File: config.mk
export PLATFORM = asap7
export DESIGN_NAME = rate_detector
export DESIGN_NICKNAME = d
export VERILOG_FILES = /design/src/rtl/rate_detector.sv
export SDC_FILE = /design/constraint.sdc
export NUM_CORES = 1
export LEC_CHECK = 0
export BUFFER_PORTS_ARGS = -buffer_cell BUFx2_ASAP7_75t_R
export CORE_UTILIZATION = 55
export CORNER = TC
export CTS_CLUSTER_DIAMETER = 25
export CTS_CLUSTER_SIZE = 30
export DETAILED_ROUTE_END_ITERATION = 8
export PLACE_DENSITY = 0.75
export SLEW_MARGIN = 20
export SYNTH_ARGS = -nofsm -noshare
export SYNTH_HDL_FRONTEND = slang
export SYNTH_SLANG_ARGS = --single-unit
File: constraint.sdc
# times in ps, capacitances in fF
create_clock -name Clock -period 450 [get_ports Clock]
set_input_delay 22.5 -clock Clock [delete_from_list [all_inputs] [get_ports Clock]]
set_output_delay 22.5 -clock Clock [all_outputs]
set_load 0.5 [all_outputs]
File: src/rtl/rate_detector.sv
// Rate detector: recovers a 2-bit speed code from the spacing of enable
// pulses, locking after two consecutive matching intervals.
module rate_detector #(
    parameter  int CLOCK_FREQUENCY = 4,
    localparam int W               = $clog2(4 * CLOCK_FREQUENCY) + 1
) (
    input  logic         Clock,
    input  logic         Reset,
    input  logic         Pulse,
    output logic [1:0]   SpeedOut,
    output logic         Valid,
    output logic         Error,
    output logic [W-1:0] Period
);

    typedef enum logic [1:0] {
        S_SEARCH  = 2'd0,
        S_MEASURE = 2'd1,
        S_LOCKED  = 2'd2
    } state_t;

    localparam logic [W-1:0] P_ONE  = W'(1);
    localparam logic [W-1:0] P_1F   = W'(CLOCK_FREQUENCY);
    localparam logic [W-1:0] P_2F   = W'(2 * CLOCK_FREQUENCY);
    localparam logic [W-1:0] P_4F   = W'(4 * CLOCK_FREQUENCY);

    state_t         state_q, state_d;
    logic [W-1:0]   cnt_q, cnt_d;
    logic [1:0]     cand_q, cand_d;
    logic           cand_vld_q, cand_vld_d;
    logic [1:0]     speed_q, speed_d;
    logic           valid_q, valid_d;
    logic           error_q, error_d;
    logic [W-1:0]   period_q, period_d;

    logic [1:0]     code;
    logic           code_legal;

    // The measured period is the counter value seen in the pulse cycle.
    always_comb begin
        code       = 2'd0;
        code_legal = 1'b1;
        if (cnt_q == P_ONE)      code = 2'd0;
        else if (cnt_q == P_1F)  code = 2'd1;
        else if (cnt_q == P_2F)  code = 2'd2;
        else if (cnt_q == P_4F)  code = 2'd3;
        else                     code_legal = 1'b0;
    end

    // NOTE: every next-state signal gets a default first so no path through
    // the case statement can leave one unassigned and infer a latch.
    always_comb begin
        state_d    = state_q;
        cand_d     = cand_q;
        cand_vld_d = cand_vld_q;
        speed_d    = speed_q;
        valid_d    = valid_q;
        error_d    = 1'b0;
        period_d   = period_q;

        // Interval counter restarts on each pulse and saturates at 4F.
        if (Pulse)               cnt_d = P_ONE;
        else if (cnt_q != P_4F)  cnt_d = cnt_q + P_ONE;
        else                     cnt_d = cnt_q;

        unique case (state_q)
            S_SEARCH: begin
                if (Pulse) begin
                    state_d    = S_MEASURE;
                    cand_d     = 2'd0;
                    cand_vld_d = 1'b0;
                end
            end

            S_MEASURE: begin
                if (Pulse) begin
                    period_d = cnt_q;
                    if (!code_legal) begin
                        cand_vld_d = 1'b0;
                        error_d    = 1'b1;
                    end else if (cand_vld_q && (cand_q == code)) begin
                        state_d = S_LOCKED;
                        speed_d = code;
                        valid_d = 1'b1;
                    end else begin
                        cand_d     = code;
                        cand_vld_d = 1'b1;
                    end
                end else if (cnt_q == P_4F) begin
                    state_d    = S_SEARCH;
                    valid_d    = 1'b0;
                    error_d    = 1'b1;
                    cand_vld_d = 1'b0;
                end
            end

            S_LOCKED: begin
                if (Pulse) begin
                    period_d = cnt_q;
                    // A differing interval drops lock but may seed the next candidate.
                    if (!code_legal || (code != speed_q)) begin
                        state_d    = S_MEASURE;
                        valid_d    = 1'b0;
                        error_d    = 1'b1;
                        cand_d     = code;
                        cand_vld_d = code_legal;
                    end
                end else if (cnt_q == P_4F) begin
                    state_d    = S_SEARCH;
                    valid_d    = 1'b0;
                    error_d    = 1'b1;
                    cand_vld_d = 1'b0;
                end
            end

            default: begin
                state_d    = S_SEARCH;
                valid_d    = 1'b0;
                cand_vld_d = 1'b0;
            end
        endcase
    end

    // NOTE: state registers use non-blocking assignments so every flop
    // samples the pre-edge values; reset is synchronous and clears all of them.
    always_ff @(posedge Clock) begin
        if (Reset) begin
            state_q    <= S_SEARCH;
            cnt_q      <= '0;
            cand_q     <= 2'd0;
            cand_vld_q <= 1'b0;
            speed_q    <= 2'd0;
            valid_q    <= 1'b0;
            error_q    <= 1'b0;
            period_q   <= '0;
        end else begin
            state_q    <= state_d;
            cnt_q      <= cnt_d;
            cand_q     <= cand_d;
            cand_vld_q <= cand_vld_d;
            speed_q    <= speed_d;
            valid_q    <= valid_d;
            error_q    <= error_d;
            period_q   <= period_d;
        end
    end

    assign SpeedOut = speed_q;
    assign Valid    = valid_q;
    assign Error    = error_q;
    assign Period   = period_q;

endmodule

==> results of run 1 <==
## power by group through the flow
stage	combinational, mW	sequential, mW	clock [mW]
floorplan	0.0434	0.0611	0
global placement	0.0452	0.0641	0
detailed placement	0.0457	0.0642	0
CTS	0.0459	0.0619	0.0256
global route	0.0482	0.0622	0.0267
finish	0.0458	0.0619	0.0247
## placed cells by master, fill, tap and decap left out
cell / instances
DFFHQNx1: 19
AO22x1: 1
AO211x2: 3
OA21x2: 2
BUFx2: 15
AO32x1: 1
AOI21x1: 3
OAI21x1: 1
AND4x1: 4
NOR3x1: 1
AND2x2: 12
OA211x2: 9
AO21x2: 1
INVx2: 1
NAND2x1: 9
AOI221x1: 1
AND4x2: 2
OA22x2: 1
NOR2x1: 5
AO31x2: 1
AOI211x1: 3
AO21x1: 15
AND3x2: 1
OR4x1: 4
XNOR2x2: 2
AND5x1: 1
OA31x2: 3
XNOR2x1: 1
OR2x2: 2
XOR2x2: 3
NAND3x1: 3
INVx1: 23
AOI22x1: 1
OR3x1: 7
AND3x1: 11
## state kept, by name (all words and copies together) (netlist names)
register    cells
Valid           1
state_q         2
SpeedOut        2
Error           1
cand_q          2
Period          5
cnt_q           5
cand_vld_q      1
## per-stage QoR
step                cell area, sq um  cells  worst slack (ps)
floorplan                      20.54    168             170.1
global placement               21.59    212             136.1
detailed placement             21.59    212             132.1
CTS                            21.88    216             126.5
global route                   21.88    216             111.4
finish                         21.88    216             126.4
## cell type report
type                            instances  area [sq um]
Fill cell                             207         14.04
Clock buffer                            4        0.2916
Timing Repair Buffer                   11        0.8019
Tap cell                               44         1.283
Inverter                               24         1.064
Sequential cell                        19         5.540
Multi-Input combinational cell        114         12.90
## final timing paths
path	start	endpoint	slack [ps]	depth (start not counted)
min reg2reg	cand_q[1]$_SDFFE_PP0P_	cand_q[1]$_SDFFE_PP0P_	73	2
min	Reset	cnt_q[0]$_SDFFE_PP0P_	2	2
max	cnt_q[0]$_SDFFE_PP0P_	state_q[1]$_SDFFE_PP0P_	126	6
max reg2reg	cnt_q[0]$_SDFFE_PP0P_	state_q[1]$_SDFFE_PP0P_	126	6
## logic make-up after synthesis
family | count (synthesis)
AND/OR/NAND/NOR | 62
AO/OA/AOI/OAI | 46
flip-flops | 19
buffers and inverters | 35
XOR/XNOR | 6
## layer usage
layer / part of all wire, % / wire (um) / vias to the layer above
M5: 2.8 / 10 / 0
M1: - / - / 592
M2: 37 / 129 / 768
M6: 0 / 0 / 0
M4: 7.4 / 26 / 15
M3: 53 / 185 / 52
M7: 0 / 0 / -
## critical path: stages (launching register included)
cell,delay (ps)
DFFHQNx1,89
INVx1,47
AND4x1,40
OA31x2,39
AOI211x1,38
OR3x1,39
AOI221x1,15
==> impl_metrics.tcl, run 1 <==
set metrics [dict create \
    period_share_pct 71.92 \
    finalHoldViolations 0 \
    grtUsagem3_pct 15.20 \
    cts-htree-levels 1 \
    critical_path_class "reg2reg" \
    syn-instance-count 168 \
    pwr-share-seq_pct 46.8 \
    max_slew_margin_pct 69.09 \
    swShare_pct 32.50 \
    cts_made_buffers 3 \
    leakage_nw 18.22 \
    portBuffers 11 \
    async_flop_share_pct 0 \
    p_int_uw 89.36 \
    ys_ff_latch 19 \
    powerDensity_nw_per_um2 6050 \
    firstDrtPassIters 4 \
    ctsHoldBuffers 0 \
    ios 12 \
    critPathCaptureType "register" \
    synth-simple-area-share_pct 28.89 \
    report.power.total_uw 132.4 \
    rsz0062_at_grt "false" \
    syn_area_per_cell_sq_um 0.1223 \
    clkLatencyLatePin_ps 46 \
    grtUsagem4_pct 1.748 \
    p_sw_uw 43.04 \
    wl_um 352 \
    grt_max_degree 19 \
    rows 22 \
    drive_gt1_share_pct 33.72 \
    synth_compound_area_share_pct 29.17 \
    crit_fanout 11 \
    track_usage_pct 6.915 \
    die_h_um 8.111 \
    start_util_pct 57.18 \
    yosys_most_used_dff "DFFHQNx1" \
    hold_path.class "in2reg" \
    clkTransAtPathRegs_ps 33 \
    antenna_cells 0 \
    fin_tns_setup_ps 0 \
    finalNetCount 176 \
    yosysTopAreaCell "DFFHQNx1" \
    yosysMostFrequentCell "INVx1" \
    dieArea_sq_um 65.79 \
    holdWs_ps 2.496 \
    cts_resized 0 \
    post-route-util_pct 60.92 \
    yosys-top-cells-count "23 x INVx1, 19 x DFFHQNx1, 15 x AO21x1" \
    ir_drop_mv 1.355 \
    grt.overflow.total 0 \
    clockPowerShare_pct 18.6 \
    grt_most_used_layer "M3" \
    synthAdderAreaFrac_pct 0 \
    syn_area_sq_um 20.54 \
    status "finished, final reports clean" \
    synth_cell_types 37 \
    routedWlPerCell_um 1.630 \
    synth_comb_area_leader "compound AO/OA/AOI/OAI gates" \
    cts_setup_buffers 0 \
    die_x_um 8.111 \
    setup_viol 0 \
    worst_pin_slew_ps 98.90 \
    yosys_warnings 1 \
    antenna_left 0 \
    coreArea_sq_um 35.93 \
    fin_worst_skew_ps 3.639 \
    grt_pass1_vias 1387 \
    drv_cap 0 \
    period_needed_ps 323.6 \
    synth_area_leaders "DFFHQNx1 27%, AO21x1 6.4%, AND2x2 5.1%" \
    grt_pass1_wl_um 592 \
    cts_tree "done" \
    netlist.area_leader.share_pct 26.97 \
    gp_congestion 0.4973 \
    maxSlewViolCount 0 \
    startpoint_type "register" \
    area_growth_pct 6.531 \
    dp_hpwl_um 272.7 \
    drt_iter0_markers 23 \
    clk_path_buf_depth 2 \
    synth_xor_area_share_pct 4.755 \
    drc 0 \
    clock-sinks 19 \
    vias_per_cell 6.606 \
    critPathRequiredTime_ps 482 \
    synth_nets 171 \
    cp.arrival_ps 356 \
    p_comb_share_pct 34.6 \
    m2_usage_pct 14.25 \
    vias 1427 \
    fmax_mhz 3090 \
    cts_root_buffer "BUFx2" \
    ys_seq_area_share_pct 26.97 \
]
Power figures use the tool's default switching activity.
==> run 2: changes to the inputs <==
--- a/config.mk
+++ b/config.mk
@@ -6,12 +6,12 @@
 export NUM_CORES = 1
 export LEC_CHECK = 0
 export BUFFER_PORTS_ARGS = -buffer_cell BUFx2_ASAP7_75t_R
-export CORE_UTILIZATION = 55
+export CORE_UTILIZATION = 54
 export CORNER = TC
 export CTS_CLUSTER_DIAMETER = 25
 export CTS_CLUSTER_SIZE = 30
 export DETAILED_ROUTE_END_ITERATION = 8
-export PLACE_DENSITY = 0.75
+export PLACE_DENSITY = 0.76
 export SLEW_MARGIN = 20
 export SYNTH_ARGS = -nofsm -noshare
 export SYNTH_HDL_FRONTEND = slang
==> constraint.sdc (replaced) <==
# times in ps, capacitances in fF
create_clock -name Clock -period 270 [get_ports Clock]
set_input_delay 13.5 -clock Clock [delete_from_list [all_inputs] [get_ports Clock]]
set_output_delay 13.5 -clock Clock [all_outputs]
set_load 0.5 [all_outputs]
==> impl_metrics.tcl, run 2 (synthesized netlist as in run 1, its figures left out) <==
set metrics [dict create \
    status "complete, but fails checks" \
    violations "setup timing" \
    startpoint_type "register" \
    drc 0 \
    grt.overflow.total 0 \
    antenna_left 0 \
    dp_hpwl_um 317.5 \
    vias 1665 \
    portBuffers 11 \
    path_cells "XOR2x2 -> AND3x1 -> OA31x2 -> AOI211x1 -> BUFx3 -> OA31x2 -> AO21x1" \
    fin_area_sq_um 25.15 \
    critPathCaptureType "register" \
    p_comb_share_pct 39.2 \
    cp_common_cell "OA31x2" \
    gp_congestion 0.5037 \
    max_slew_margin_pct 83.44 \
    powerDensity_nw_per_um2 9298 \
    critPathRequiredTime_ps 319 \
    clkTransAtPathRegs_ps 36 \
    cp.arrival_ps 333 \
    drive_gt1_share_pct 46.83 \
    wl_um 408 \
    routedWlPerCell_um 1.639 \
    layout_commonest_cell "BUFx3" \
    clkLatencyLatePin_ps 48 \
    track_usage_pct 7.783 \
    period_needed_ps 284.2 \
    maxSlewViolCount 0 \
    fmax_mhz 3519 \
    vias_per_cell 6.687 \
    finalNetCount 209 \
    cts_tree "done" \
    rows 22 \
    nFillCells 192 \
    area_growth_pct 22.43 \
    grt_pass1_wl_um 668 \
    crit_fanout 4 \
    grt_pass1_vias 1529 \
    clockPowerShare_pct 18.1 \
    slowest_delay_ps 73 \
    clk_path_buf_depth 2 \
    slowest_stage "DFFHQNx1" \
    finalHoldViolations 0 \
    period_share_pct 105.2 \
    setup_viol 7 \
    cts_made_buffers 3 \
    start_util_pct 56.68 \
    grt_max_degree 12 \
    p_sw_uw 76.72 \
    placed_area_sq_um 23.88 \
    layout_common_cells "28 x BUFx3, 21 x INVx1, 19 x DFFHQNx1" \
    dieArea_sq_um 66.70 \
    cts-htree-levels 1 \
    worst_slack_ps -14.15 \
    pwr-share-seq_pct 42.7 \
    critical_path_class "reg2reg" \
    antenna_cells 0 \
    p_int_uw 157.1 \
    fin_tns_setup_ps -50.14 \
    drt_iter0_markers 7 \
    ir_drop_mv 2.884 \
    drv_cap 0 \
    ios 12 \
    leakage_nw 24.44 \
    die_h_um 8.167 \
    rsz0062_at_grt "true" \
    die_x_um 8.167 \
    firstDrtPassIters 2 \
    clock-sinks 19 \
    cts_root_buffer "BUFx2" \
    hold_path.class "in2reg" \
    fin_worst_skew_ps 4.746 \
    worst_pin_slew_ps 52.98 \
    swShare_pct 32.81 \
    coreArea_sq_um 36.25 \
]
run 2: cell count changes in the layout (fill, tap and decap cells not counted), sizes merged:
cell	previous run	this run
BUF	15	48
run 2: routing by layer:
| layer | GRT usage, % | vias to the layer above | wire length (um) |
|---|---|---|---|
| M1 | - | 659 | - |
| M4 | 1.424 | 11 | 34 |
| M3 | 16.35 | 106 | 206 |
| M6 | 0 | 0 | 0 |
| M7 | 0 | - | 0 |
| M5 | 2.664 | 0 | 10 |
| M2 | 17.27 | 889 | 156 |
run 2: final cells by class:
cell class	count	area, sq um	area share [%]
Sequential cell	19	5.540	22.03
Tap cell	44	1.283	5.101
Clock buffer	4	0.2916	1.159
Multi-Input combinational cell	114	13.03	51.83
Inverter	24	1.094	4.348
Timing Repair Buffer	44	3.907	15.54
run 2: power groups by stage:
stage                     Clock [mW]  Sequential (mW)  Combinational, mW
after floorplan                    0            0.102             0.0725
after global placement             0            0.104             0.0888
after detailed placement           0            0.104             0.0897
after CTS                     0.0428           0.0999             0.0909
after global routing          0.0452            0.100             0.0951
final                         0.0424           0.0998             0.0916
run 2: critical path: cells and delay by family, from the launching register on:
kind,cells,cell delay [ps]
buf+inv,1,29
simple gates,1,28
compound gates,4,107
xor+xnor,1,48
flops,1,73
run 2: final timing paths:
path / startpoint / end / slack (ps) / depth (start not counted)
worst min-delay path: Pulse / Error$_SDFF_PP0_ / 4 / 3
worst min register to register: cand_q[1]$_SDFFE_PP0P_ / cand_q[1]$_SDFFE_PP0P_ / 75 / 2
worst max register to register: cnt_q[2]$_SDFFE_PP0P_ / Valid$_SDFFE_PP0P_ / -14 / 7
worst max-delay path: cnt_q[2]$_SDFFE_PP0P_ / Valid$_SDFFE_PP0P_ / -14 / 7
run 2: repair_timing:
| item | 4_1_cts | 5_1_grt |
|---|---|---|
| hold buffers | 1 | 0 |
| endpoints found under the hold margin | 3 | 0 |
| setup endpoints to repair | 8 | 8 |
| resized for setup | 4 | 0 |
| pin swaps | 9 | 4 |
| setup buffers | 6 | 2 |
run 2: metrics by stage:
step	hold WS, ps	worst slack (ps)	total power, mW	cells	util, %
after global routing	3.903	-19.27	0.2404	249	69.39
after CTS	2.713	-11.98	0.2335	247	68.91
after global placement	48.58	-7.886	0.1923	236	65.89
after detailed placement	48.76	-13.29	0.1933	236	65.89
after floorplan	41.39	-4.095	0.1743	168	-
final	3.553	-14.15	0.2338	249	69.39
==> run 3: changes to the inputs <==
--- a/config.mk
+++ b/config.mk
@@ -6,12 +6,13 @@
 export NUM_CORES = 1
 export LEC_CHECK = 0
 export BUFFER_PORTS_ARGS = -buffer_cell BUFx2_ASAP7_75t_R
+export CAP_MARGIN = 10
 export CORE_UTILIZATION = 54
 export CORNER = TC
 export CTS_CLUSTER_DIAMETER = 25
 export CTS_CLUSTER_SIZE = 30
 export DETAILED_ROUTE_END_ITERATION = 8
-export PLACE_DENSITY = 0.76
+export PLACE_DENSITY = 0.78
 export SLEW_MARGIN = 20
 export SYNTH_ARGS = -nofsm -noshare
 export SYNTH_HDL_FRONTEND = slang
==> impl_metrics.tcl, run 3 (synthesized netlist as in run 1, its figures left out) <==
set metrics [dict create \
    violations "setup timing" \
    cts_tree "done" \
    hold_path.class "in2reg" \
    drt_iter0_markers 23 \
    track_usage_pct 7.622 \
    slowest_stage "DFFHQNx1" \
    fin_worst_skew_ps 4.500 \
    critical_path_class "reg2reg" \
    rsz0062_at_grt "true" \
    crit_fanout 4 \
    fin_area_sq_um 24.79 \
    ir_drop_mv 2.385 \
    dp_cells 235 \
    die_h_um 8.167 \
    period_needed_ps 279.5 \
    coreArea_sq_um 36.25 \
    routedWlPerCell_um 1.598 \
    drive_gt1_share_pct 45.54 \
    worst_pin_slew_ps 77.57 \
    max_slew_margin_pct 75.76 \
    ctsHoldBuffers 0 \
    gp_congestion 0.4982 \
    nFillCells 210 \
    antenna_left 0 \
    layout_common_cells "27 x BUFx3, 22 x INVx1, 18 x DFFHQNx1" \
    rr_worst_depth 7 \
    firstDrtPassIters 3 \
    start_util_pct 56.68 \
    cts_made_buffers 3 \
    setup_viol 7 \
    vias 1619 \
    rows 22 \
    cp_common_cell "OA31x2" \
    startpoint_type "register" \
    drv_cap 0 \
    antenna_cells 0 \
    dieArea_sq_um 66.70 \
    cp_top_family "compound AO/OA/AOI/OAI gates" \
    grt.overflow.total 0 \
    ios 12 \
    portBuffers 11 \
    grt_pass1_wl_um 661 \
    vias_per_cell 6.581 \
    worst_slack_ps -9.491 \
    seq_area_sq_um 5.555 \
    dp_hpwl_um 300.1 \
    drc 0 \
    finalNetCount 206 \
    cts_root_buffer "BUFx2" \
    die_x_um 8.167 \
    dp_slack_ps -11.50 \
    leakage_nw 23.77 \
    fmax_mhz 3578 \
    wl_um 393 \
    report.power.total_uw 231.5 \
    cts-htree-levels 1 \
    critPathCaptureType "register" \
    period_share_pct 103.5 \
    clk_path_buf_depth 2 \
    placed_area_sq_um 23.79 \
    layout_commonest_cell "BUFx3" \
    fin_cells 246 \
    grt_pass1_vias 1503 \
    grt_max_degree 13 \
    critPathRequiredTime_ps 317 \
    path_cells "XOR2x2 -> AND3x1 -> OA31x2 -> AOI211x1 -> BUFx3 -> OA31x2 -> AO21x1" \
    status "complete, but fails checks" \
    cp.arrival_ps 326 \
    holdPathStages 3 \
    cp_num_buf_inv 1 \
    powerDensity_nw_per_um2 9340 \
    slowest_delay_ps 74 \
    clkLatencyLatePin_ps 46 \
    timing.rr.start "cnt_q[4]$_SDFFE_PP0P_" \
    rrSetupSlack_ps -9 \
    multi_input_area_sq_um 12.98 \
    r2r_end "Valid$_SDFFE_PP0P_" \
    clock-sinks 19 \
    area_growth_pct 20.65 \
    hold_path_end "cnt_q[0]$_SDFFE_PP0P_" \
    min_from "Reset" \
    finalHoldViolations 0 \
    post-route-util_pct 68.38 \
    clkTransAtPathRegs_ps 35 \
    maxSlewViolCount 0 \
]
run 3: worst max-delay path by stage:
stage	start	cells past startpoint	slack, ps	to
2_1_floorplan	cnt_q[3]$_SDFFE_PP0P_	7	-4	state_q[1]$_SDFFE_PP0P_
3_3_place_gp	cnt_q[4]$_SDFFE_PP0P_	7	-7	Valid$_SDFFE_PP0P_
3_5_place_dp	cnt_q[4]$_SDFFE_PP0P_	7	-12	Valid$_SDFFE_PP0P_
4_1_cts	cnt_q[4]$_SDFFE_PP0P_	7	-10	Valid$_SDFFE_PP0P_
5_1_grt	cnt_q[2]$_SDFFE_PP0P_	7	-14	Valid$_SDFFE_PP0P_
6_report	cnt_q[4]$_SDFFE_PP0P_	7	-9	Valid$_SDFFE_PP0P_
run 3: final cells by class:
cell class                      instances  area share, %
Multi-Input combinational cell        114          52.35
Sequential cell                        19          22.41
Timing Repair Buffer                   41          14.53
Tap cell                               44          5.176
Inverter                               24          4.353
Clock buffer                            4          1.176
run 3: routing by layer:
metal / vias up / track usage [%] / wire [um]
M1: 652 / - / -
M2: 878 / 17.13 / 152
M3: 80 / 16.50 / 204
M4: 9 / 1.424 / 30
M5: 0 / 1.689 / 6
M6: 0 / 0 / 0
M7: - / 0 / 0
run 3: timing repair:
item / 4_1_cts / 5_1_grt
pin swaps: 6 / 3
endpoints found under the setup margin: 8 / 8
setup buffers: 6 / 1
cloned: 0 / 0
gates resized for setup: 2 / 1
run 3: power breakdown:
group	leakage, nW	internal (mW)	switching, mW
registers	4.28	0.0951	0.00585
logic	19.2	0.0462	0.0433
clock network	0.273	0.0152	0.0259
total	23.8	0.156	0.0750
run 3: tightest hold or removal path, stage by stage:
cell,delay [ps]
BUFx2,14
BUFx3,25
NOR2x1,15
run 3: through the flow:
step | hold WS, ps | TNS (ps)
after floorplan | 41.39 | -4.095
after global placement | 57.25 | -27.42
after detailed placement | 57.72 | -47.82
after CTS | 2.689 | -35.43
after global routing | 4.850 | -86.03
final | 3.162 | -36.25
